This design was run with modified .lib files in place of the original ASAP7 PDK's. Gate delays, capacitances and power were changed (see the excerpt below), so these are not the results of the original ASAP7. The PDK's .lef, .gds and wire RC files are unchanged.

[config.mk]
export PLATFORM = asap7
export DESIGN_NAME = ble_auth_rx
export DESIGN_NICKNAME = d
export VERILOG_FILES = /design/src/rtl/ble_auth_rx.sv
export SDC_FILE = /design/constraint.sdc
export NUM_CORES = 1
export LEC_CHECK = 0
export ABC_AREA = 1
export BUFFER_PORTS_ARGS = -buffer_cell BUFx2_ASAP7_75t_R
export CAP_MARGIN = 20
export CORE_ASPECT_RATIO = 0.5
export CORE_MARGIN = 1
export CORE_UTILIZATION = 35
export CORNER = WC
export DETAILED_ROUTE_END_ITERATION = 12
export GPL_ROUTABILITY_DRIVEN = 0
export SLEW_MARGIN = 20
export SYNTH_ARGS = -nofsm -noshare
export SYNTH_HDL_FRONTEND = slang
export SYNTH_SLANG_ARGS = --single-unit
export WC_NLDM_LIB_FILES = /design/modified/asap7sc7p5t_AO_RVT_SS_nldm_211120.lib /design/modified/asap7sc7p5t_INVBUF_RVT_SS_nldm_220122.lib /design/modified/asap7sc7p5t_OA_RVT_SS_nldm_211120.lib /design/modified/asap7sc7p5t_SIMPLE_RVT_SS_nldm_211120.lib /design/modified/asap7sc7p5t_SEQ_RVT_SS_nldm_220123.lib
[constraint.sdc]
# times in ps, capacitances in fF
create_clock -name clk -period 830 [get_ports clk]
set_input_delay 166 -clock clk [delete_from_list [all_inputs] [get_ports clk]]
set_output_delay 166 -clock clk [all_outputs]
set_load 2 [all_outputs]
[src/rtl/ble_auth_rx.sv]
// BLE UART receiver (8N1, or 8E1 when BLE_RX_PARITY_EN is defined) feeding a
// small authorisation FSM that gates the Segway power enable.
module ble_auth_rx #(
    parameter int         BAUD_DIV = 2604,
    parameter logic [7:0] CMD_GO   = 8'h67,
    parameter logic [7:0] CMD_STOP = 8'h73
) (
    input  logic       clk,
    input  logic       rst,
    input  logic       RX,
    input  logic       rider_off,
    output logic [7:0] rx_data,
    output logic       rx_rdy,
    output logic       frm_err,
    output logic       par_err,
    output logic       pwr_up
);

    localparam int CNT_W = (BAUD_DIV > 2) ? $clog2(BAUD_DIV) : 1;
    localparam logic [CNT_W-1:0] FULL_LAST = CNT_W'(BAUD_DIV - 1);
    localparam logic [CNT_W-1:0] HALF_LAST = CNT_W'(BAUD_DIV / 2 - 1);

    typedef enum logic [2:0] {IDLE, START, DATA, PARITY, STOP} rx_state_t;
    typedef enum logic [1:0] {OFF, PWR1, PWR2} auth_state_t;

    rx_state_t        rx_state;
    auth_state_t      auth_state;
    logic             rx_meta;
    logic             rx_sync;
    logic [CNT_W-1:0] baud_cnt;
    logic [2:0]       bit_idx;
    logic [7:0]       shift;
    logic             half_tick;
    logic             full_tick;
    logic             go_rx;
    logic             stop_rx;

    // Synchronizer flops reset to the idle (high) line level.
    always_ff @(posedge clk or posedge rst) begin
        if (rst) begin
            rx_meta <= 1'b1;
            rx_sync <= 1'b1;
        end else begin
            rx_meta <= RX;
            rx_sync <= rx_meta;
        end
    end

    assign half_tick = (baud_cnt == HALF_LAST);
    assign full_tick = (baud_cnt == FULL_LAST);

    always_ff @(posedge clk) begin
        if (rx_state == DATA && full_tick) begin
            shift <= {rx_sync, shift[7:1]};
        end
    end

`ifdef BLE_RX_PARITY_EN
    logic par_bit;
    logic par_bad;

    always_ff @(posedge clk) begin
        if (rx_state == PARITY && full_tick) begin
            par_bit <= rx_sync;
        end
    end

    // Even parity: data bits plus parity bit must hold an even count of ones.
    assign par_bad = par_bit ^ (^shift);
`else
    assign par_err = 1'b0;
`endif

    always_ff @(posedge clk or posedge rst) begin
        if (rst) begin
            rx_state <= IDLE;
            baud_cnt <= '0;
            bit_idx  <= '0;
            rx_data  <= 8'h00;
            rx_rdy   <= 1'b0;
            frm_err  <= 1'b0;
`ifdef BLE_RX_PARITY_EN
            par_err  <= 1'b0;
`endif
        end else begin
            rx_rdy  <= 1'b0;
            frm_err <= 1'b0;
`ifdef BLE_RX_PARITY_EN
            par_err <= 1'b0;
`endif
            case (rx_state)
                IDLE: begin
                    baud_cnt <= '0;
                    bit_idx  <= '0;
                    if (!rx_sync) begin
                        rx_state <= START;
                    end
                end
                START: begin
                    if (half_tick) begin
                        baud_cnt <= '0;
                        rx_state <= rx_sync ? IDLE : DATA;
                    end else begin
                        baud_cnt <= baud_cnt + 1'b1;
                    end
                end
                DATA: begin
                    if (full_tick) begin
                        baud_cnt <= '0;
                        if (bit_idx == 3'd7) begin
`ifdef BLE_RX_PARITY_EN
                            rx_state <= PARITY;
`else
                            rx_state <= STOP;
`endif
                        end else begin
                            bit_idx <= bit_idx + 3'd1;
                        end
                    end else begin
                        baud_cnt <= baud_cnt + 1'b1;
                    end
                end
                PARITY: begin
                    if (full_tick) begin
                        baud_cnt <= '0;
                        rx_state <= STOP;
                    end else begin
                        baud_cnt <= baud_cnt + 1'b1;
                    end
                end
                STOP: begin
                    // Back to IDLE straight after the mid-bit sample so a
                    // following start edge is never missed.
                    if (full_tick) begin
                        baud_cnt <= '0;
                        rx_state <= IDLE;
                        if (!rx_sync) begin
                            frm_err <= 1'b1;
`ifdef BLE_RX_PARITY_EN
                        end else if (par_bad) begin
                            par_err <= 1'b1;
`endif
                        end else begin
                            rx_data <= shift;
                            rx_rdy  <= 1'b1;
                        end
                    end else begin
                        baud_cnt <= baud_cnt + 1'b1;
                    end
                end
                default: rx_state <= IDLE;
            endcase
        end
    end

    assign go_rx   = rx_rdy && (rx_data == CMD_GO);
    assign stop_rx = rx_rdy && (rx_data == CMD_STOP);

    // pwr_up is written with the next state so it tracks one clock after the trigger.
    always_ff @(posedge clk or posedge rst) begin
        if (rst) begin
            auth_state <= OFF;
            pwr_up     <= 1'b0;
        end else begin
            case (auth_state)
                OFF: begin
                    if (go_rx) begin
                        auth_state <= PWR1;
                        pwr_up     <= 1'b1;
                    end
                end
                PWR1: begin
                    if (stop_rx) begin
                        if (rider_off) begin
                            auth_state <= OFF;
                            pwr_up     <= 1'b0;
                        end else begin
                            auth_state <= PWR2;
                            pwr_up     <= 1'b1;
                        end
                    end
                end
                PWR2: begin
                    if (go_rx) begin
                        auth_state <= PWR1;
                        pwr_up     <= 1'b1;
                    end else if (rider_off) begin
                        auth_state <= OFF;
                        pwr_up     <= 1'b0;
                    end
                end
                default: begin
                    auth_state <= OFF;
                    pwr_up     <= 1'b0;
                end
            endcase
        end
    end

endmodule

[asap7_excerpts/config.mk]
# Excerpt of asap7/config.mk
# The design's config.mk overrides what is set with ?=.
export DONT_USE_CELLS          = *x1p*_ASAP7* *xp*_ASAP7*
export DONT_USE_CELLS          += SDF* ICG*
export IO_PLACER_H             ?= M4
export IO_PLACER_V             ?= M5
export MIN_ROUTING_LAYER       ?= M2
export MIN_CLK_ROUTING_LAYER   ?= M4
export MAX_ROUTING_LAYER       ?= M7
[asap7_excerpts/tech.lef]
# Excerpt of asap7/lef/asap7_tech_1x_201209.lef
LAYER M2
  TYPE ROUTING ;
  DIRECTION HORIZONTAL ;
  WIDTH 0.018 ;
  PITCH 0.045 0.036 ;
END M2
LAYER M3
  TYPE ROUTING ;
  DIRECTION VERTICAL ;
  PITCH 0.036 ;
  WIDTH 0.018 ;
END M3
LAYER M4
  TYPE ROUTING ;
  DIRECTION HORIZONTAL ;
  PITCH 0.048 ;
  WIDTH 0.024 ;
END M4
LAYER M5
  TYPE ROUTING ;
  DIRECTION VERTICAL ;
  PITCH 0.048 ;
  WIDTH 0.024 ;
END M5
LAYER M6
  TYPE ROUTING ;
  DIRECTION HORIZONTAL ;
  PITCH 0.064 ;
  WIDTH 0.032 ;
END M6
LAYER M7
  TYPE ROUTING ;
  DIRECTION VERTICAL ;
  PITCH 0.064 ;
  WIDTH 0.032 ;
  TYPE ROUTING ;
  DIRECTION VERTICAL ;
END M7
# Excerpt of asap7/lef/asap7sc7p5t_28_R_1x_220121a.lef
SITE asap7sc7p5t
  CLASS CORE ;
  SIZE 0.054 BY 0.270 ;
END asap7sc7p5t
[asap7_excerpts/setRC.tcl]
# Excerpt of asap7/setRC.tcl
# kohm/um and fF/um, for estimates until the routed wires are extracted.
set_layer_rc -layer M2 -resistance 4.62311E-02 -capacitance 1.84542E-01
set_layer_rc -layer M3 -resistance 3.63251E-02 -capacitance 1.53955E-01
set_layer_rc -layer M4 -resistance 2.03083E-02 -capacitance 1.89434E-01
set_layer_rc -layer M5 -resistance 1.93005E-02 -capacitance 1.71593E-01
set_layer_rc -layer M6 -resistance 1.18619E-02 -capacitance 1.76146E-01
set_layer_rc -layer M7 -resistance 1.25311E-02 -capacitance 1.47030E-01
set_wire_rc -signal -resistance 3.23151E-02 -capacitance 1.73323E-01
set_wire_rc -clock -resistance 5.13971E-02 -capacitance 1.44549E-01
[asap7_excerpts/modified/cells.lib]
/* Modified .lib (not the original ASAP7 values) */
/* Excerpt of the modified library that the flow read. Cells: for some kinds of gate, the type with
   the most total area after synthesis of the first run. Some cells of the worst setup path after
   layout of the first run are included. Delay tables are given for some arcs of that path, cut to
   the rows and columns near its slews and loads. The other tables are samples, cut to their first
   index points. Units and nominal conditions, the same in each file, are given once. Other cells,
   attributes and tables are omitted. */
/* /design/modified/asap7sc7p5t_AO_RVT_SS_nldm_211120.lib (modified) */
library (asap7sc7p5t_AO_RVT_SS_nldm_211120) {
  delay_model : table_lookup;
  capacitive_load_unit (1,ff);
  leakage_power_unit : "1pW";
  time_unit : "1ps";
  voltage_unit : "1V";
  nom_voltage : 0.63;
  lu_table_template (delay_template_7x7_x1) {
    variable_1 : input_net_transition;
    variable_2 : total_output_net_capacitance;
  }
  power_lut_template (power_template_7x7_x1) {
    variable_1 : input_transition_time;
    variable_2 : total_output_net_capacitance;
  }
  cell (AOI21x1_ASAP7_75t_R) {
    area : 0.11664;
    leakage_power () {
      value : 2333.31;
    }
    pin (Y) {
      direction : output;
      function : "(!A1 * !B) + (!A2 * !B)";
      timing () {
        related_pin : "A1";
        timing_sense : negative_unate;
        timing_type : combinational;
        cell_rise (delay_template_7x7_x1) {
          index_1 ("5, 10, 20");
          index_2 ("0.36, 0.72, 1.44");
          values ( \
            "9.27426, 11.1671, 14.8116", \
            "10.1897, 12.0963, 15.7935", \
            "11.9222, 13.9219, 17.6386" \
          );
        }
      }
      internal_power () {
        related_pin : "B";
        when : "(!A1 * !A2)";
        rise_power (power_template_7x7_x1) {
          index_1 ("5, 10, 20");
          index_2 ("0.36, 0.72, 1.44");
          values ( \
            "0.294958, 0.29857, 0.302084", \
            "0.289875, 0.291791, 0.296762", \
            "0.284008, 0.285894, 0.288091" \
          );
        }
      }
    }
    pin (A1) {
      direction : input;
      capacitance : 0.967683;
    }
    pin (A2) {
      direction : input;
      capacitance : 0.832231;
    }
    pin (B) {
      direction : input;
      capacitance : 1.00237;
    }
  }
}
/* /design/modified/asap7sc7p5t_INVBUF_RVT_SS_nldm_220122.lib (modified) */
library (asap7sc7p5t_INVBUF_RVT_SS_nldm_211120) {
  lu_table_template (delay_template_7x7_x1) {
    variable_1 : input_net_transition;
    variable_2 : total_output_net_capacitance;
  }
  cell (BUFx2_ASAP7_75t_R) {
    area : 0.0729;
    pin (Y) {
      direction : output;
      function : "A";
      timing () {
        related_pin : "A";
        timing_sense : positive_unate;
        timing_type : combinational;
        cell_rise (delay_template_7x7_x1) {
          index_1 ("20, 40, 80");
          index_2 ("1.44, 2.88");
          values ( \
            "18.5361, 21.8056", \
            "22.7552, 26.0375", \
            "29.074, 32.4486" \
          );
        }
      }
    }
    pin (A) {
      direction : input;
      capacitance : 0.43559;
    }
  }
  cell (BUFx6f_ASAP7_75t_R) {
    area : 0.1458;
    leakage_power () {
      value : 7920.79;
    }
    pin (Y) {
      direction : output;
      function : "A";
    }
    pin (A) {
      direction : input;
      capacitance : 0.962546;
    }
  }
  cell (INVx1_ASAP7_75t_R) {
    area : 0.04374;
    leakage_power () {
      value : 756.659;
    }
    pin (Y) {
      direction : output;
      function : "!A";
      timing () {
        related_pin : "A";
        timing_sense : negative_unate;
        timing_type : combinational;
        cell_rise (delay_template_7x7_x1) {
          index_1 ("20, 40, 80");
          index_2 ("0.72, 1.44");
          values ( \
            "9.2781, 12.2176", \
            "12.3023, 16.364", \
            "16.3052, 21.9609" \
          );
        }
      }
    }
    pin (A) {
      direction : input;
      capacitance : 0.434075;
    }
  }
}
/* /design/modified/asap7sc7p5t_OA_RVT_SS_nldm_211120.lib (modified) */
library (asap7sc7p5t_OA_RVT_SS_nldm_211120) {
  lu_table_template (delay_template_7x7_x1) {
    variable_1 : input_net_transition;
    variable_2 : total_output_net_capacitance;
  }
  cell (OAI21x1_ASAP7_75t_R) {
    area : 0.11664;
    leakage_power () {
      value : 2348.33;
    }
    pin (Y) {
      direction : output;
      function : "(!A1 * !A2) + (!B)";
      timing () {
        related_pin : "A1";
        timing_sense : negative_unate;
        timing_type : combinational;
        cell_rise (delay_template_7x7_x1) {
          index_1 ("5, 10, 20");
          index_2 ("0.72, 1.44, 2.88");
          values ( \
            "10.2762, 13.456, 19.718", \
            "11.2356, 14.4003, 20.7073", \
            "13.2929, 16.4656, 22.7841" \
          );
        }
      }
    }
    pin (A1) {
      direction : input;
      capacitance : 1.10022;
    }
    pin (A2) {
      direction : input;
      capacitance : 0.935573;
    }
    pin (B) {
      direction : input;
      capacitance : 1.24929;
    }
  }
}
/* /design/modified/asap7sc7p5t_SIMPLE_RVT_SS_nldm_211120.lib (modified) */
library (asap7sc7p5t_SIMPLE_RVT_SS_nldm_211120) {
  lu_table_template (delay_template_7x7_x1) {
    variable_1 : input_net_transition;
    variable_2 : total_output_net_capacitance;
  }
  power_lut_template (power_template_7x7_x1) {
    variable_1 : input_transition_time;
    variable_2 : total_output_net_capacitance;
  }
  cell (AND3x1_ASAP7_75t_R) {
    area : 0.08748;
    leakage_power () {
      value : 2593.42;
    }
    pin (Y) {
      direction : output;
      function : "(A * B * C)";
      timing () {
        related_pin : "A";
        timing_sense : positive_unate;
        timing_type : combinational;
        cell_rise (delay_template_7x7_x1) {
          index_1 ("5, 10, 20");
          index_2 ("0.72, 1.44");
          values ( \
            "21.3596, 25.2452", \
            "22.1658, 26.0286", \
            "24.014, 27.888" \
          );
        }
      }
    }
    pin (A) {
      direction : input;
      capacitance : 0.526721;
    }
    pin (B) {
      direction : input;
      capacitance : 0.490688;
    }
    pin (C) {
      direction : input;
      capacitance : 0.489929;
    }
  }
  cell (NAND2x1_ASAP7_75t_R) {
    area : 0.08748;
    leakage_power () {
      value : 1223.88;
    }
    pin (Y) {
      direction : output;
      function : "(!A) + (!B)";
      timing () {
        related_pin : "A";
        timing_sense : negative_unate;
        timing_type : combinational;
        cell_rise (delay_template_7x7_x1) {
          index_1 ("5, 10, 20");
          index_2 ("0.72, 1.44");
          values ( \
            "12.6808, 16.7017", \
            "14.0737, 18.1291", \
            "17.0706, 21.1015" \
          );
        }
      }
    }
    pin (A) {
      direction : input;
      capacitance : 0.795413;
    }
    pin (B) {
      direction : input;
      capacitance : 0.795022;
    }
  }
  cell (NOR2x1_ASAP7_75t_R) {
    area : 0.08748;
    leakage_power () {
      value : 2650.96;
    }
    pin (Y) {
      direction : output;
      function : "(!A * !B)";
      timing () {
        related_pin : "A";
        timing_sense : negative_unate;
        timing_type : combinational;
        cell_rise (delay_template_7x7_x1) {
          index_1 ("5, 10, 20");
          index_2 ("0.72, 1.44, 2.88");
          values ( \
            "8.08793, 10.785, 16.1202", \
            "9.03454, 11.7516, 17.1088", \
            "10.6733, 13.4106, 18.8004" \
          );
        }
      }
      internal_power () {
        related_pin : "B";
        rise_power (power_template_7x7_x1) {
          index_1 ("5, 10, 20");
          index_2 ("0.72, 1.44");
          values ( \
            "0.316942, 0.321554", \
            "0.308444, 0.313977", \
            "0.301589, 0.30609" \
          );
        }
      }
    }
    pin (A) {
      direction : input;
      capacitance : 0.968411;
    }
    pin (B) {
      direction : input;
      capacitance : 0.984324;
    }
  }
  cell (TIEHIx1_ASAP7_75t_R) {
    area : 0.04374;
    leakage_power () {
      value : 2.47146;
    }
    pin (H) {
      direction : output;
      function : "1";
    }
  }
  cell (XOR2x1_ASAP7_75t_R) {
    area : 0.17496;
    leakage_power () {
      value : 6462.36;
    }
    pin (Y) {
      direction : output;
      function : "(A * !B) + (!A * B)";
      timing () {
        related_pin : "A";
        timing_sense : positive_unate;
        timing_type : combinational;
        when : "!B";
        cell_rise (delay_template_7x7_x1) {
          index_1 ("5, 10");
          index_2 ("0.72, 1.44");
          values ( \
            "24.5245, 29.4944", \
            "26.3015, 31.2692" \
          );
        }
      }
    }
    pin (A) {
      direction : input;
      capacitance : 1.05568;
    }
    pin (B) {
      direction : input;
      capacitance : 1.06145;
    }
  }
}
/* /design/modified/asap7sc7p5t_SEQ_RVT_SS_nldm_220123.lib (modified) */
library (asap7sc7p5t_SEQ_RVT_SS_nldm_220123) {
  lu_table_template (delay_template_7x7) {
    variable_1 : input_net_transition;
    variable_2 : total_output_net_capacitance;
  }
  power_lut_template (passive_power_template_7x1) {
    variable_1 : input_transition_time;
  }
  cell (DFFASRHQNx1_ASAP7_75t_R) {
    area : 0.37908;
    leakage_power () {
      value : 4725.18;
    }
    pin (QN) {
      direction : output;
      function : "IQN";
      timing () {
        related_pin : "CLK";
        timing_sense : non_unate;
        timing_type : rising_edge;
        cell_fall (delay_template_7x7) {
          index_1 ("20, 40");
          index_2 ("0.72, 1.44, 2.88");
          values ( \
            "85.0202, 94.2774, 108.339", \
            "91.8565, 101.113, 115.184" \
          );
        }
      }
    }
    pin (CLK) {
      direction : input;
      capacitance : 0.47304;
      internal_power () {
        when : "(!D * !RESETN * !SETN * !QN)";
        rise_power (passive_power_template_7x1) {
          index_1 ("5, 10, 20");
          values ( \
            "0.210145, 0.208589, 0.206124" \
          );
        }
      }
    }
    pin (D) {
      direction : input;
      capacitance : 0.575314;
    }
    pin (RESETN) {
      direction : input;
      capacitance : 0.767387;
    }
    pin (SETN) {
      direction : input;
      capacitance : 1.11879;
    }
    ff (IQN,IQNN) {
      clear : "!SETN";
      clocked_on : "CLK";
      next_state : "!D";
      preset : "!RESETN";
    }
  }
}
# results with the modified .lib
Word level (Yosys, flattened, before mapping)
Index checks and enable logic that the tools add are counted.
{"block": "op_classes", "reduce_logical": 12, "n_mux": 32, "addsub": 2, "n_eq_ne": 21}
{"op": "$pmux 12 s3", "n": 1}
{"op": "$mux 12", "n": 2}
{"op": "$mux 3", "n": 8}
{"op": "$eq 8x7->1 const B", "n": 2}
{"op": "$ne 2x2->1 const B", "n": 8}
{"op": "$pmux 3 s5", "n": 1}
{"op": "$add 12x1->12 const B", "n": 1}
{"op": "$eq 12x11->1 const B", "n": 1}
{"op": "$eq 12x12->1 const B", "n": 1}
{"op": "$mux 2", "n": 6}
{"op": "$mux 1", "n": 11}
{"op": "$reduce_and 3->1", "n": 3}
{"op": "$eq 3x2->1 const B", "n": 2}
{"op": "$eq 3x3->1 const B", "n": 2}
{"op": "$pmux 2 s3", "n": 1}
{"op": "$pmux 3 s2", "n": 1}
{"op": "$reduce_and 6->1", "n": 1}
{"op": "$add 3x1->3 const B", "n": 1}
{"op": "$eq 3x1->1 const B", "n": 1}
{"op": "$logic_and 1x1->1", "n": 3}
{"op": "$logic_not 3->1", "n": 1}
{"op": "$ne 3x3->1 const B", "n": 1}
{"op": "$pmux 1 s3", "n": 1}
{"op": "$reduce_bool 3->1", "n": 1}
{"op": "6 further kinds", "n": 6}
{"block": "totals", "reg_bits": 41, "wordCells": 78, "out_inout_bits": 12, "in_bits": 4}

Longest topological paths before layout
Gate-level depths: netlist of the first run.
{"block": "depth", "depth_word": 4, "mapped_depth": 9, "mapped_depth_nobuf": 9}

Worst setup path before layout of the first run
OpenSTA, ideal clock, no wires.
{"block": "synth_path", "path_type": "reg-to-output", "start": "register rx_data[1]", "end": "output rx_data[1]", "slack_ps": 546.4, "arrival_ps": 117.6, "t_required_ps": 664.0, "n_path_buf": 0, "path_stages_with_launch": 2, "cell_sequence": "DFFASRHQNx1 -> INVx1"}
{"item": "from (decl)", "line_no": "12", "source": "output logic [7:0] rx_data,"}
{"item": "from (signal assigned)", "line_no": "144", "source": "rx_data <= shift;"}
No word-level cell between the ends.

Final worst setup path of the first run
{"block": "layout_path", "start": "register rx_data[2]", "end": "output rx_data[2]"}
No word-level cell between the ends.

Cells and area after synthesis of the first run, for the excerpt's cell types
{"cell": "DFFASRHQNx1", "n": 33, "total_area_um2": 12.510}
{"cell": "NOR2x1", "n": 56, "total_area_um2": 4.899}
{"cell": "AOI21x1", "n": 25, "total_area_um2": 2.916}
{"cell": "INVx1", "n": 52, "total_area_um2": 2.274}
{"cell": "AND3x1", "n": 22, "total_area_um2": 1.925}
{"cell": "OAI21x1", "n": 10, "total_area_um2": 1.166}
{"cell": "NAND2x1", "n": 13, "total_area_um2": 1.137}
{"cell": "BUFx6f", "n": 3, "total_area_um2": 0.437}
{"cell": "XOR2x1", "n": 2, "total_area_um2": 0.350}
{"cell": "BUFx2", "n": 3, "total_area_um2": 0.219}
{"cell": "TIEHIx1", "n": 1, "total_area_um2": 0.044}
{"cell": "types not in the excerpt (19)", "n": 66, "total_area_um2": 9.856}
{"cell": "all cells", "n": 286, "total_area_um2": 37.733}

Slew, load and delay along the final worst setup path of the first run
With extracted wires. A load is pins plus wire; the timer also models wire resistance, so a delay can differ from the table's value at that load.
{"block": "layout_path_start", "path_type": "reg-to-output", "launch_clk_at_ps": 50.1}
{"cell": "DFFASRHQNx1", "arc": "CLK to QN", "edges": "rise to fall", "wire_delay_in_ps": 0.0, "input_transition_ps": 26.9, "fanout": 3, "output_load_fF": 2.57, "cell_delay_ps": 107.5}
{"cell": "INVx1", "arc": "A to Y", "edges": "fall to rise", "wire_delay_in_ps": 0.3, "input_transition_ps": 56.9, "fanout": 2, "output_load_fF": 1.32, "cell_delay_ps": 17.9}
{"cell": "BUFx2", "arc": "A to Y", "edges": "rise to rise", "wire_delay_in_ps": 0.1, "input_transition_ps": 21.1, "fanout": 1, "output_load_fF": 2.21, "cell_delay_ps": 20.4}
{"block": "layout_capture", "arrival_ps": 196.6, "t_required_ps": 664.0, "slack_ps": 467.4}

# results with the modified .lib
==> results of run 1 <==
==> through the flow <==
step / cell area, um2 / total power, uW / util (%) / std cells
finish: 42.4 / 85.8 / 41.3 / 386
global route: 42.4 / 88.0 / 41.3 / 386
CTS: 42.4 / 86.5 / 41.3 / 386
detailed placement: 41.0 / 34.2 / 39.9 / 378
global placement: 41.0 / 34.2 / 39.9 / 378
floorplan: 39.1 / 33.7 / - / 318
==> registers in the layout, indices dropped and copies added, names as in the netlist <==
signal and flops:
auth_state 2, baud_cnt 12, bit_idx 3, frm_err 1, pwr_up 1, rx_data 8, rx_meta 1, rx_rdy 1
rx_state 3, rx_sync 1, shift 8
==> path summary, 6_finish.rpt <==
kind,slack (ps),cells after the start,to
setup reg to reg,473,7,baud_cnt[3]
hold reg to reg,60,1,rx_sync
setup / recovery,467,2,rx_data[2]
min in group asynchronous,136,3,rx_rdy
hold / removal,60,1,rx_sync
max in group asynchronous,633,3,rx_sync
==> critical path: cells and delay by family (launching register included) <==
family | cells | cell delay (ps)
DFF | 1 | 107
buffers and inverters | 2 | 38
==> power groups by stage <==
stage,clock network [uW],logic [uW],registers [uW]
6_report,52.4,2.95,30.5
5_1_grt,54.5,3.15,30.4
4_1_cts,53.1,2.95,30.4
3_5_place_dp,0,2.95,31.3
3_3_place_gp,0,2.92,31.3
2_1_floorplan,0,2.39,31.3
==> cell families after synthesis <==
logic type,Yosys count
XOR/XNOR,4
flip-flops,41
buffers and inverters,65
AO/OA/AOI/OAI,40
other,2
AND/OR/NAND/NOR,134
==> cell type report <==
type | count | area, um2
well taps | 52 | 1.52
clock inverters | 2 | 0.437
repair buffers | 15 | 1.11
tie cells | 34 | 1.49
flip-flops and latches | 41 | 14.8
fillers | 543 | 60.3
multi-input cells | 178 | 19.4
inverters | 58 | 2.67
clock buffers | 6 | 0.948
==> synth_stat cells (2+ instances only) <==
cell type                 n  area share [%]
AO21x1_ASAP7_75t_R        4            0.93
NOR2x1_ASAP7_75t_R       56              13
NOR2x2_ASAP7_75t_R        2            0.77
NOR3x1_ASAP7_75t_R       23             9.8
BUFx2_ASAP7_75t_R         3            0.58
NAND2x1_ASAP7_75t_R      13             3.0
INVx2_ASAP7_75t_R         4            0.62
DFFASRHQNx1_ASAP7_75t_R  33              33
DFFHQNx1_ASAP7_75t_R      8             6.2
AND3x1_ASAP7_75t_R       22             5.1
OAI21x1_ASAP7_75t_R      10             3.1
AND2x2_ASAP7_75t_R        9             2.1
INVx1_ASAP7_75t_R        52             6.0
BUFx6f_ASAP7_75t_R        3             1.2
AND2x4_ASAP7_75t_R        2            0.77
XOR2x1_ASAP7_75t_R        2            0.93
AOI21x1_ASAP7_75t_R      25             7.7
XOR2x2_ASAP7_75t_R        2            0.85
AND4x1_ASAP7_75t_R        2            0.54
==> routing by layer <==
metal	up-vias	global-route usage (%)
M7	-	0
M6	0	0
M2	1285	11.5
M4	10	1.55
M1	940	-
M5	0	1.24
M3	84	9.57
==> layout by cell type, fill, tap and decap left out, types with 2 or more instances in the layout <==
| cell | Yosys | layout |
|---|---|---|
| NOR2x1_ASAP7_75t_R | 56 | 56 |
| INVx1_ASAP7_75t_R | 52 | 52 |
| DFFASRHQNx1_ASAP7_75t_R | 33 | 33 |
| TIEHIx1_ASAP7_75t_R | 1 | 33 |
| AOI21x1_ASAP7_75t_R | 25 | 25 |
| NOR3x1_ASAP7_75t_R | 23 | 23 |
| AND3x1_ASAP7_75t_R | 22 | 22 |
| BUFx2_ASAP7_75t_R | 3 | 14 |
| NAND2x1_ASAP7_75t_R | 13 | 13 |
| OAI21x1_ASAP7_75t_R | 10 | 10 |
| AND2x2_ASAP7_75t_R | 9 | 9 |
| DFFHQNx1_ASAP7_75t_R | 8 | 8 |
| BUFx4_ASAP7_75t_R | 0 | 5 |
| INVx2_ASAP7_75t_R | 4 | 4 |
| AO21x1_ASAP7_75t_R | 4 | 4 |
| AND4x1_ASAP7_75t_R | 2 | 2 |
| NOR2x2_ASAP7_75t_R | 2 | 2 |
| AND2x4_ASAP7_75t_R | 2 | 2 |
| XOR2x2_ASAP7_75t_R | 2 | 2 |
| XOR2x1_ASAP7_75t_R | 2 | 2 |
==> impl_metrics.py, run 1 <==
metrics = {
    "run_status": {
        "status": "finished clean",
    },
    "cts": {
        "post_cts.resized_instances": 0,
        "worst_skew_pair.late_latency_ps": 50,
        "register_clock_pin_slew_on_the_reported_worst_setup_and_hold_paths_ps": 27,
        "cts_tree": "done",
        "max-clock-path-buffers": 2,
        "cts.htree.levels": 2,
        "tritoncts.num_buffers": 5,
        "ctsHoldBuffers": 0,
        "cts_num_sinks": 41,
        "post-cts-setup-buffer-count": 0,
        "cts.root.buffer_cell": "BUFx4_ASAP7_75t_R",
    },
    "timing": {
        "finClkSkew_ps": 3.83,
        "tns_ps": 0,
        "finalWorstPathRequiredPeriod_ps": 363,
        "timing.final.ws_setup_ps": 467,
        "final_max_slew_viol_count": 0,
        "crit_share_post_route_pct": 43.7,
        "final_setup_violation_count": 0,
        "timing.fmax_ghz": 2.76,
        "grt_setup_unrepaired": "no",
        "finalHoldViolCount": 0,
        "worstMarginPinSlew_ps": 148,
        "hold-worst-slack_ps": 59.7,
        "timing.max_slew.rel_slack_pct": 53.8,
    },
    "logic_synthesis": {
        "post_synth_inst_count": 286,
        "synth_comb_area_leader": "simple AND/OR/NAND/NOR gates",
        "ys_ff_latch": 41,
        "yosysWarnings": 1,
        "synthesis.area_um2": 37.7,
        "synth_simple_gate_area_share_pct": 37.6,
        "syn-mean-instance-area_um2": 0.132,
        "post_synth_fa_ha_maj_area_fraction_pct": 0,
        "synth_cell_types": 30,
        "ys_async_sr_fraction_pct": 80.5,
        "sequential_share_of_the_synthesized_area_pct": 39.3,
        "postSynth.topFlopCell": "DFFASRHQNx1_ASAP7_75t_R",
        "synth_xor_xnor_area_share_pct": 1.78,
        "synth-compound-area-share_pct": 12.0,
    },
    "global_route": {
        "grt.total_usage_pct": 4.90,
        "grt_max_degree": 34,
        "number_of_global_route_vias_before_repair": 2183,
        "overflow_left_after_global_routing": 0,
        "grt_first_pass_wirelength_um": 998,
    },
    "floorplan": {
        "die-area_um2": 156,
        "fp.dieW_um": 16.7,
        "initial_core_utilization_pct": 36.7,
        "die_h_um": 9.34,
        "core_region_area_um2": 103,
        "rows": 26,
        "io_pins": 16,
    },
    "flow_run": {
        "drv_cap": 0,
    },
    "place": {
        "detailedPlace.worstSlack_ps": 471,
        "dp_hpwl_um": 459,
        "portBuffers": 14,
    },
    "power": {
        "seq_power_share_pct": 35.5,
        "power_density_nw_per_um2": 2020,
        "power_leakage_uw": 0.704,
        "power.ir.vdd_worst_uv": 887,
        "netSwitchingFraction_pct": 22.9,
        "combinationalPowerShare_pct": 3.4,
        "power.clock.fraction_pct": 61.1,
        "power.switching_uw": 19.6,
        "power.internal_uw": 65.5,
    },
    "critical_path": {
        "path_max_fanout": 3,
        "start_kind": "register",
        "critPathArrivalTime_ps": 197,
        "critical_path.endpoint_type": "primary output",
        "setup.worst_path.start": "rx_data[2]",
        "cp.required_ps": 664,
        "cp_cell_sequence": "INVx1 > BUFx2",
        "timing.critical_path.slowest_cell_delay_ps": 107,
        "critical_path_class": "reg2out",
        "crit_path_top_delay_cell": "DFFASRHQNx1_ASAP7_75t_R",
        "worstReg2RegStart": "baud_cnt[2]",
    },
    "drt": {
        "via_per_inst": 6.01,
        "post_detailed_route_wirelength_per_cell_um": 1.53,
        "dr.pass1.iters": 3,
        "detail_route.wirelength_um": 589,
        "wl_m2_um": 253,
        "top_layer": "M5",
        "route.vias.total": 2319,
        "wl_m3_um": 282,
        "route.m4.wl_um": 44,
        "postRouteAntennaNets": 0,
        "drt-initial-drc-count": 33,
        "drcViolationCount": 0,
    },
    "final_layout": {
        "antenna_cells": 0,
        "fraction_of_final_layout_cells_sized_beyond_drive_strength_1_pct": 14.7,
        "flow.area_growth_from_synthesis_pct": 12.4,
        "final_net_count": 337,
    },
    "worst_hold_path": {
        "holdCritPathClass": "reg2reg",
        "worst_hold_path_startpoint": "rx_meta",
    },
}
Note: power is estimated with default switching activity, not from simulation.
==> run 2: changes to the inputs <==
==> constraint.sdc (replaced) <==
# times in ps, capacitances in fF
create_clock -name clk -period 300 [get_ports clk]
set_input_delay 60 -clock clk [delete_from_list [all_inputs] [get_ports clk]]
set_output_delay 60 -clock clk [all_outputs]
set_load 2 [all_outputs]
# results with the modified .lib
==> run 2 against run 1 <==
  * Routed wire length up 4.4%
  * Combinational power increased to 2.7 times the previous value
  * Clock skew is 0.075 ps lower
  * Critical path type is now reg2reg
==> impl_metrics.py, run 2 (synthesis results as in run 1) <==
metrics = {
    "run_status": {
        "status": "finished clean",
    },
    "critical_path": {
        "path_max_fanout": 10,
        "worstReg2RegStart": "baud_cnt[1]",
        "ff2ff_path_depth": 8,
        "cp.required_ps": 322,
        "critical_path.endpoint_type": "register",
        "critical_path_class": "reg2reg",
        "timing.critical_path.slowest_cell_delay_ps": 109,
        "cp_cell_sequence": "NOR2x1 > NAND2x1 > NOR3x1 > BUFx3 > NOR3x2 > NOR2x2 > NOR2x1 > NOR2x1",
        "cp_top_family": "simple AND/OR/NAND/NOR gates",
        "critPathArrivalTime_ps": 308,
        "ff2ff_setup_slack_ps": 14,
        "start_kind": "register",
        "bufs_and_invs_on_worst_path": 1,
        "crit_top_cell": "NOR2x1_ASAP7_75t_R",
        "worst_r2r_endpoint": "rx_state[0]",
        "crit_path_top_delay_cell": "DFFASRHQNx1_ASAP7_75t_R",
    },
    "drt": {
        "dr.pass1.iters": 3,
        "post_detailed_route_wirelength_per_cell_um": 1.51,
        "drt-initial-drc-count": 37,
        "route.vias.total": 2380,
        "drcViolationCount": 0,
        "postRouteAntennaNets": 0,
        "via_per_inst": 5.83,
        "detail_route.wirelength_um": 615,
    },
    "timing": {
        "finClkSkew_ps": 3.75,
        "final_setup_violation_count": 0,
        "crit_share_post_route_pct": 95.4,
        "final_max_slew_viol_count": 0,
        "timing.fmax_ghz": 3.49,
        "hold-worst-slack_ps": 14.0,
        "finalWorstPathRequiredPeriod_ps": 286,
        "tns_ps": 0,
        "finalHoldViolCount": 0,
        "worstMarginPinSlew_ps": 104,
        "timing.max_slew.rel_slack_pct": 67.5,
        "grt_setup_unrepaired": "no",
    },
    "power": {
        "power.ir.vdd_worst_uv": 3030,
        "power_density_nw_per_um2": 5370,
        "power_leakage_uw": 0.786,
        "post-layout-total-power_uw": 238,
    },
    "floorplan": {
        "die_h_um": 9.34,
        "rows": 26,
        "die-area_um2": 156,
        "core_region_area_um2": 103,
        "io_pins": 16,
        "initial_core_utilization_pct": 36.7,
        "fp.dieW_um": 16.7,
    },
    "final_layout": {
        "antenna_cells": 0,
        "layout.cells.most_common_list": "56 x NOR2x1_ASAP7_75t_R, 52 x INVx1_ASAP7_75t_R, 33 x DFFASRHQNx1_ASAP7_75t_R, 33 x TIEHIx1_ASAP7_75t_R, 25 x AOI21x1_ASAP7_75t_R",
        "largestRegisters": "baud_cnt x12, rx_data x8, shift x8",
        "fraction_of_final_layout_cells_sized_beyond_drive_strength_1_pct": 19.9,
        "flow.area_growth_from_synthesis_pct": 17.4,
        "final_common_cell": "NOR2x1_ASAP7_75t_R",
        "largest-register": "baud_cnt",
        "final_net_count": 359,
        "number_of_flip_flops_in_the_largest_register": 12,
        "n_fill_cell": 524,
    },
    "global_route": {
        "grt-busiest-layer": "M2",
        "grt.m3_usage_pct": 10.5,
        "grt_max_degree": 16,
        "grtUsagem4_pct": 1.80,
        "grt_first_pass_wirelength_mm": 1.08,
        "grt_use_m2_pct": 12.1,
        "overflow_left_after_global_routing": 0,
        "number_of_global_route_vias_before_repair": 2330,
        "grt.total_usage_pct": 5.32,
    },
    "cts": {
        "cts.root.buffer_cell": "BUFx4_ASAP7_75t_R",
        "cts.htree.levels": 2,
        "tritoncts.num_buffers": 5,
        "post_cts.resized_instances": 0,
        "cts_tree": "done",
        "worst_skew_pair.late_latency_ps": 51,
        "register_clock_pin_slew_on_the_reported_worst_setup_and_hold_paths_ps": 27,
        "cts_num_sinks": 41,
        "max-clock-path-buffers": 2,
    },
    "worst_hold_path": {
        "whs_path_depth": 2,
        "holdCritPathClass": "in2reg",
        "worst_hold_path_startpoint": "RX",
        "worst_case_hold_path_end_point": "rx_meta",
    },
    "flow_run": {
        "drv_cap": 0,
    },
    "place": {
        "portBuffers": 14,
        "dp_hpwl_um": 499,
    },
}
-- run 2: changes by cell type in the layout (fill, tap and decap cells not counted), sizes merged --
cell	change
BUF	+22
-- run 2: worst reg2reg max path, stage delays in order, from the launching register on --
cell	delay [ps]
DFFASRHQNx1_ASAP7_75t_R	109
NOR2x1_ASAP7_75t_R	25
NAND2x1_ASAP7_75t_R	23
NOR3x1_ASAP7_75t_R	18
BUFx3_ASAP7_75t_R	28
NOR3x2_ASAP7_75t_R	20
NOR2x2_ASAP7_75t_R	15
NOR2x1_ASAP7_75t_R	10
NOR2x1_ASAP7_75t_R	8
-- run 2: worst max-delay path by stage --
stage,slack (ps),depth (start not counted),start,end
finish,14,8,baud_cnt[1],rx_state[0]
global placement,17,7,rx_state[1],bit_idx[2]
global route,0.3,8,baud_cnt[6],bit_idx[0]
CTS,3,7,rx_state[1],bit_idx[2]
floorplan,20,8,baud_cnt[2],baud_cnt[11]
detailed placement,7,7,rx_state[1],bit_idx[2]
-- run 2: area by class of cell --
class                      instances  area [um2]  area share [%]
timing repair buffer              37        3.02            6.81
inverter                          58        2.67            6.02
clock inverter                     2       0.437           0.987
clock buffer                       6       0.948            2.14
sequential                        41        14.8            33.5
tap                               52        1.52            3.42
multi-input combinational        178        19.4            43.8
tie                               34        1.49            3.36
-- run 2: per-stage QoR --
step	util, %	cells	cell area [um2]	worst slack [ps]
final	43.1	408	44.3	13.7
after global placement	41.5	397	42.7	17.1
after global routing	43.1	408	44.3	0.308
after floorplan	-	318	39.1	19.5
after CTS	43.0	406	44.1	2.86
after detailed placement	41.5	397	42.7	6.94
-- run 2: metal layers --
metal	routed length, um	part of all wire [%]
M4	38	6.2
M3	298	48
M2	266	43
M7	0	0
M5	11	1.8
M6	0	0
-- run 2: power breakdown --
group	switching (uW)	leakage, uW	total [uW]	internal (uW)
clock	49.7	0.0297	146	96.1
combinational	5.39	0.649	7.97	1.93
sequential	0.162	0.108	84.1	83.8
total	55.2	0.786	238	182
-- run 2: repair_timing --
action                                 CTS  global route
endpoints found under the hold margin    1             0
setup buffers                            0             2
hold buffers                             1             0
setup endpoints to repair                0             5
==> run 3: changes to the inputs <==
--- a/config.mk
+++ b/config.mk
@@ -14,6 +14,7 @@
 export CORNER = WC
 export DETAILED_ROUTE_END_ITERATION = 12
 export GPL_ROUTABILITY_DRIVEN = 0
+export GPL_TIMING_DRIVEN = 0
 export SLEW_MARGIN = 20
 export SYNTH_ARGS = -nofsm -noshare
 export SYNTH_HDL_FRONTEND = slang
# results with the modified .lib
==> run 3 against run 2 <==
  * Clock skew shrank 0.59 ps
  * Final area fell by 1.3%
  * Die area stayed put
  * Global-route usage decreased by 0.47 points
  * Flip-flop and latch count unchanged
  * Cell count is 1.2% lower
  * Register-to-register slack worse by 2 ps
  * Clock power shrank 5%
  * Clock-buffer cell count unchanged
  * Sequential power about the same
  * Worst setup slack got worse by 2.1 ps
  * Via count is 0.88% lower
==> impl_metrics.py, run 3 (synthesis results as in run 1) <==
metrics = {
    "critical_path": {
        "cp.required_ps": 323,
        "crit_cells": 7,
        "bufs_and_invs_on_worst_path": 1,
        "critical_path.endpoint_type": "register",
        "start_kind": "register",
        "cp_top_family": "flip-flops",
        "path_max_fanout": 10,
        "timing.critical_path.slowest_cell_delay_ps": 117,
        "cp_cell_sequence": "NOR2x1 > NAND2x1 > NOR3x1 > OAI21x1 > NOR2x1 > BUFx6f > NOR3x1",
        "critPathArrivalTime_ps": 311,
        "crit_path_top_delay_cell": "DFFASRHQNx1_ASAP7_75t_R",
        "critical_path_class": "reg2reg",
        "ff2ff_path_depth": 7,
    },
    "cts": {
        "worst_skew_pair.late_latency_ps": 50,
        "cts_num_sinks": 41,
        "register_clock_pin_slew_on_the_reported_worst_setup_and_hold_paths_ps": 25,
        "cts.root.buffer_cell": "BUFx4_ASAP7_75t_R",
        "cts.htree.levels": 2,
        "max-clock-path-buffers": 2,
        "tritoncts.num_buffers": 5,
        "cts_tree": "done",
    },
    "timing": {
        "timing.max_slew.rel_slack_pct": 51.1,
        "timing.fmax_ghz": 3.47,
        "worstMarginPinSlew_ps": 156,
        "grt_setup_unrepaired": "no",
        "final_setup_violation_count": 0,
        "final_max_slew_viol_count": 0,
        "timing.final.ws_setup_ps": 11.6,
        "finalHoldViolCount": 0,
        "finClkSkew_ps": 3.16,
        "finalWorstPathRequiredPeriod_ps": 288,
        "hold-worst-slack_ps": 15.0,
        "crit_share_post_route_pct": 96.1,
    },
    "final_layout": {
        "layout.cells.most_common_list": "56 x NOR2x1_ASAP7_75t_R, 52 x INVx1_ASAP7_75t_R, 33 x DFFASRHQNx1_ASAP7_75t_R, 33 x TIEHIx1_ASAP7_75t_R, 25 x AOI21x1_ASAP7_75t_R",
        "fraction_of_final_layout_cells_sized_beyond_drive_strength_1_pct": 18.8,
        "antenna_cells": 0,
        "n_fill_cell": 508,
        "number_of_flip_flops_in_the_largest_register": 12,
        "flow.area_growth_from_synthesis_pct": 15.8,
        "final_common_cell": "NOR2x1_ASAP7_75t_R",
        "final_net_count": 354,
        "largest-register": "baud_cnt",
        "largestRegisters": "baud_cnt x12, rx_data x8, shift x8",
    },
    "drt": {
        "drt-initial-drc-count": 22,
        "post_detailed_route_wirelength_per_cell_um": 1.44,
        "route.vias.total": 2359,
        "dr.pass1.iters": 3,
        "drcViolationCount": 0,
        "postRouteAntennaNets": 0,
        "detail_route.wirelength_um": 579,
        "via_per_inst": 5.85,
    },
    "global_route": {
        "number_of_global_route_vias_before_repair": 2206,
        "grt_first_pass_wirelength_um": 979,
        "overflow_left_after_global_routing": 0,
        "grt_max_degree": 34,
        "grt.total_usage_pct": 4.85,
    },
    "floorplan": {
        "die-area_um2": 156,
        "die_h_um": 9.34,
        "fp.dieW_um": 16.7,
        "core_region_area_um2": 103,
        "initial_core_utilization_pct": 36.7,
        "io_pins": 16,
        "rows": 26,
    },
    "place": {
        "portBuffers": 14,
        "detailedPlace.worstSlack_ps": -5.50,
        "dp_hpwl_um": 456,
    },
    "worst_hold_path": {
        "whs_path_depth": 2,
        "holdCritPathClass": "in2reg",
    },
    "run_status": {
        "status": "finished clean",
    },
    "power": {
        "power_leakage_uw": 0.778,
        "power.ir.vdd_worst_uv": 2540,
        "power_density_nw_per_um2": 5260,
    },
    "flow_run": {
        "drv_cap": 0,
    },
}
==> run 3: cell types whose count changed in the layout (fill, tap and decap cells not counted) <==
| cell | delta |
|---|---|
| INVx2_ASAP7_75t_R | +1 |
| CKINVDCx5p33_ASAP7_75t_R | -1 |
| BUFx2_ASAP7_75t_R | +3 |
| INVx4_ASAP7_75t_R | +1 |
| BUFx6f_ASAP7_75t_R | +3 |
| INVx6_ASAP7_75t_R | -1 |
| BUFx3_ASAP7_75t_R | -11 |
==> run 3: worst paths after layout <==
check / startpoint / to / slack, ps
setup / recovery: baud_cnt[3] / baud_cnt[11] / 12
hold / removal: RX / rx_meta / 15
setup reg to reg: baud_cnt[3] / baud_cnt[11] / 12
hold reg to reg: rx_meta / rx_sync / 60
max in group asynchronous: rst / rx_sync / 190
min in group asynchronous: rst / rx_data[6] / 31
==> run 3: area by class of cell <==
type                    instances  area (um2)  share of cell area, %
multi-input cells             178        19.4                   44.4
plain buffers                   7       0.744                   1.70
clock buffers                   6       0.948                   2.17
inverters                      58        2.68                   6.14
tie cells                      34        1.49                   3.40
well taps                      52        1.52                   3.47
flip-flops and latches         41        14.8                   34.0
repair buffers                 25        1.97                   4.50
clock inverters                 2       0.131                  0.300
==> run 3: routing by layer <==
metal  routed length, um  share of wire, %  track usage, %
M4                    30               5.2            1.87
M2                   262                45            10.8
M7                     0                 0               0
M6                     0                 0               0
M5                     9               1.6            1.16
M3                   276                48            9.71
==> run 3: power by group <==
part | total (uW) | switching (uW) | leakage [uW] | internal, uW
combinational | 7.46 | 5.33 | 0.643 | 1.49
sequential | 84.1 | 0.164 | 0.108 | 83.9
clock | 138 | 45.5 | 0.0273 | 93.0
total | 230 | 51.0 | 0.778 | 178
==> run 3: timing repair <==
action                                  CTS  global route
setup buffers                             3             7
endpoints found under the setup margin   13            23
cloned                                    0             0
endpoints found under the hold margin     1             0
hold buffers                              1             0
pin swaps                                 1             0
resized for setup                         0             0
==> run 3: stage by stage <==
| stage | utilization, % | setup TNS, ps | std cells | total power (uW) | area (um2) |
|---|---|---|---|---|---|
| floorplan | - | 0 | 318 | 92.0 | 39.1 |
| global placement | 40.6 | -25.0 | 384 | 93.4 | 41.7 |
| detailed placement | 40.6 | -33.4 | 384 | 93.5 | 41.7 |
| CTS | 42.0 | 0 | 396 | 231 | 43.1 |
| global route | 42.5 | 0 | 403 | 236 | 43.7 |
| finish | 42.5 | 0 | 403 | 230 | 43.7 |
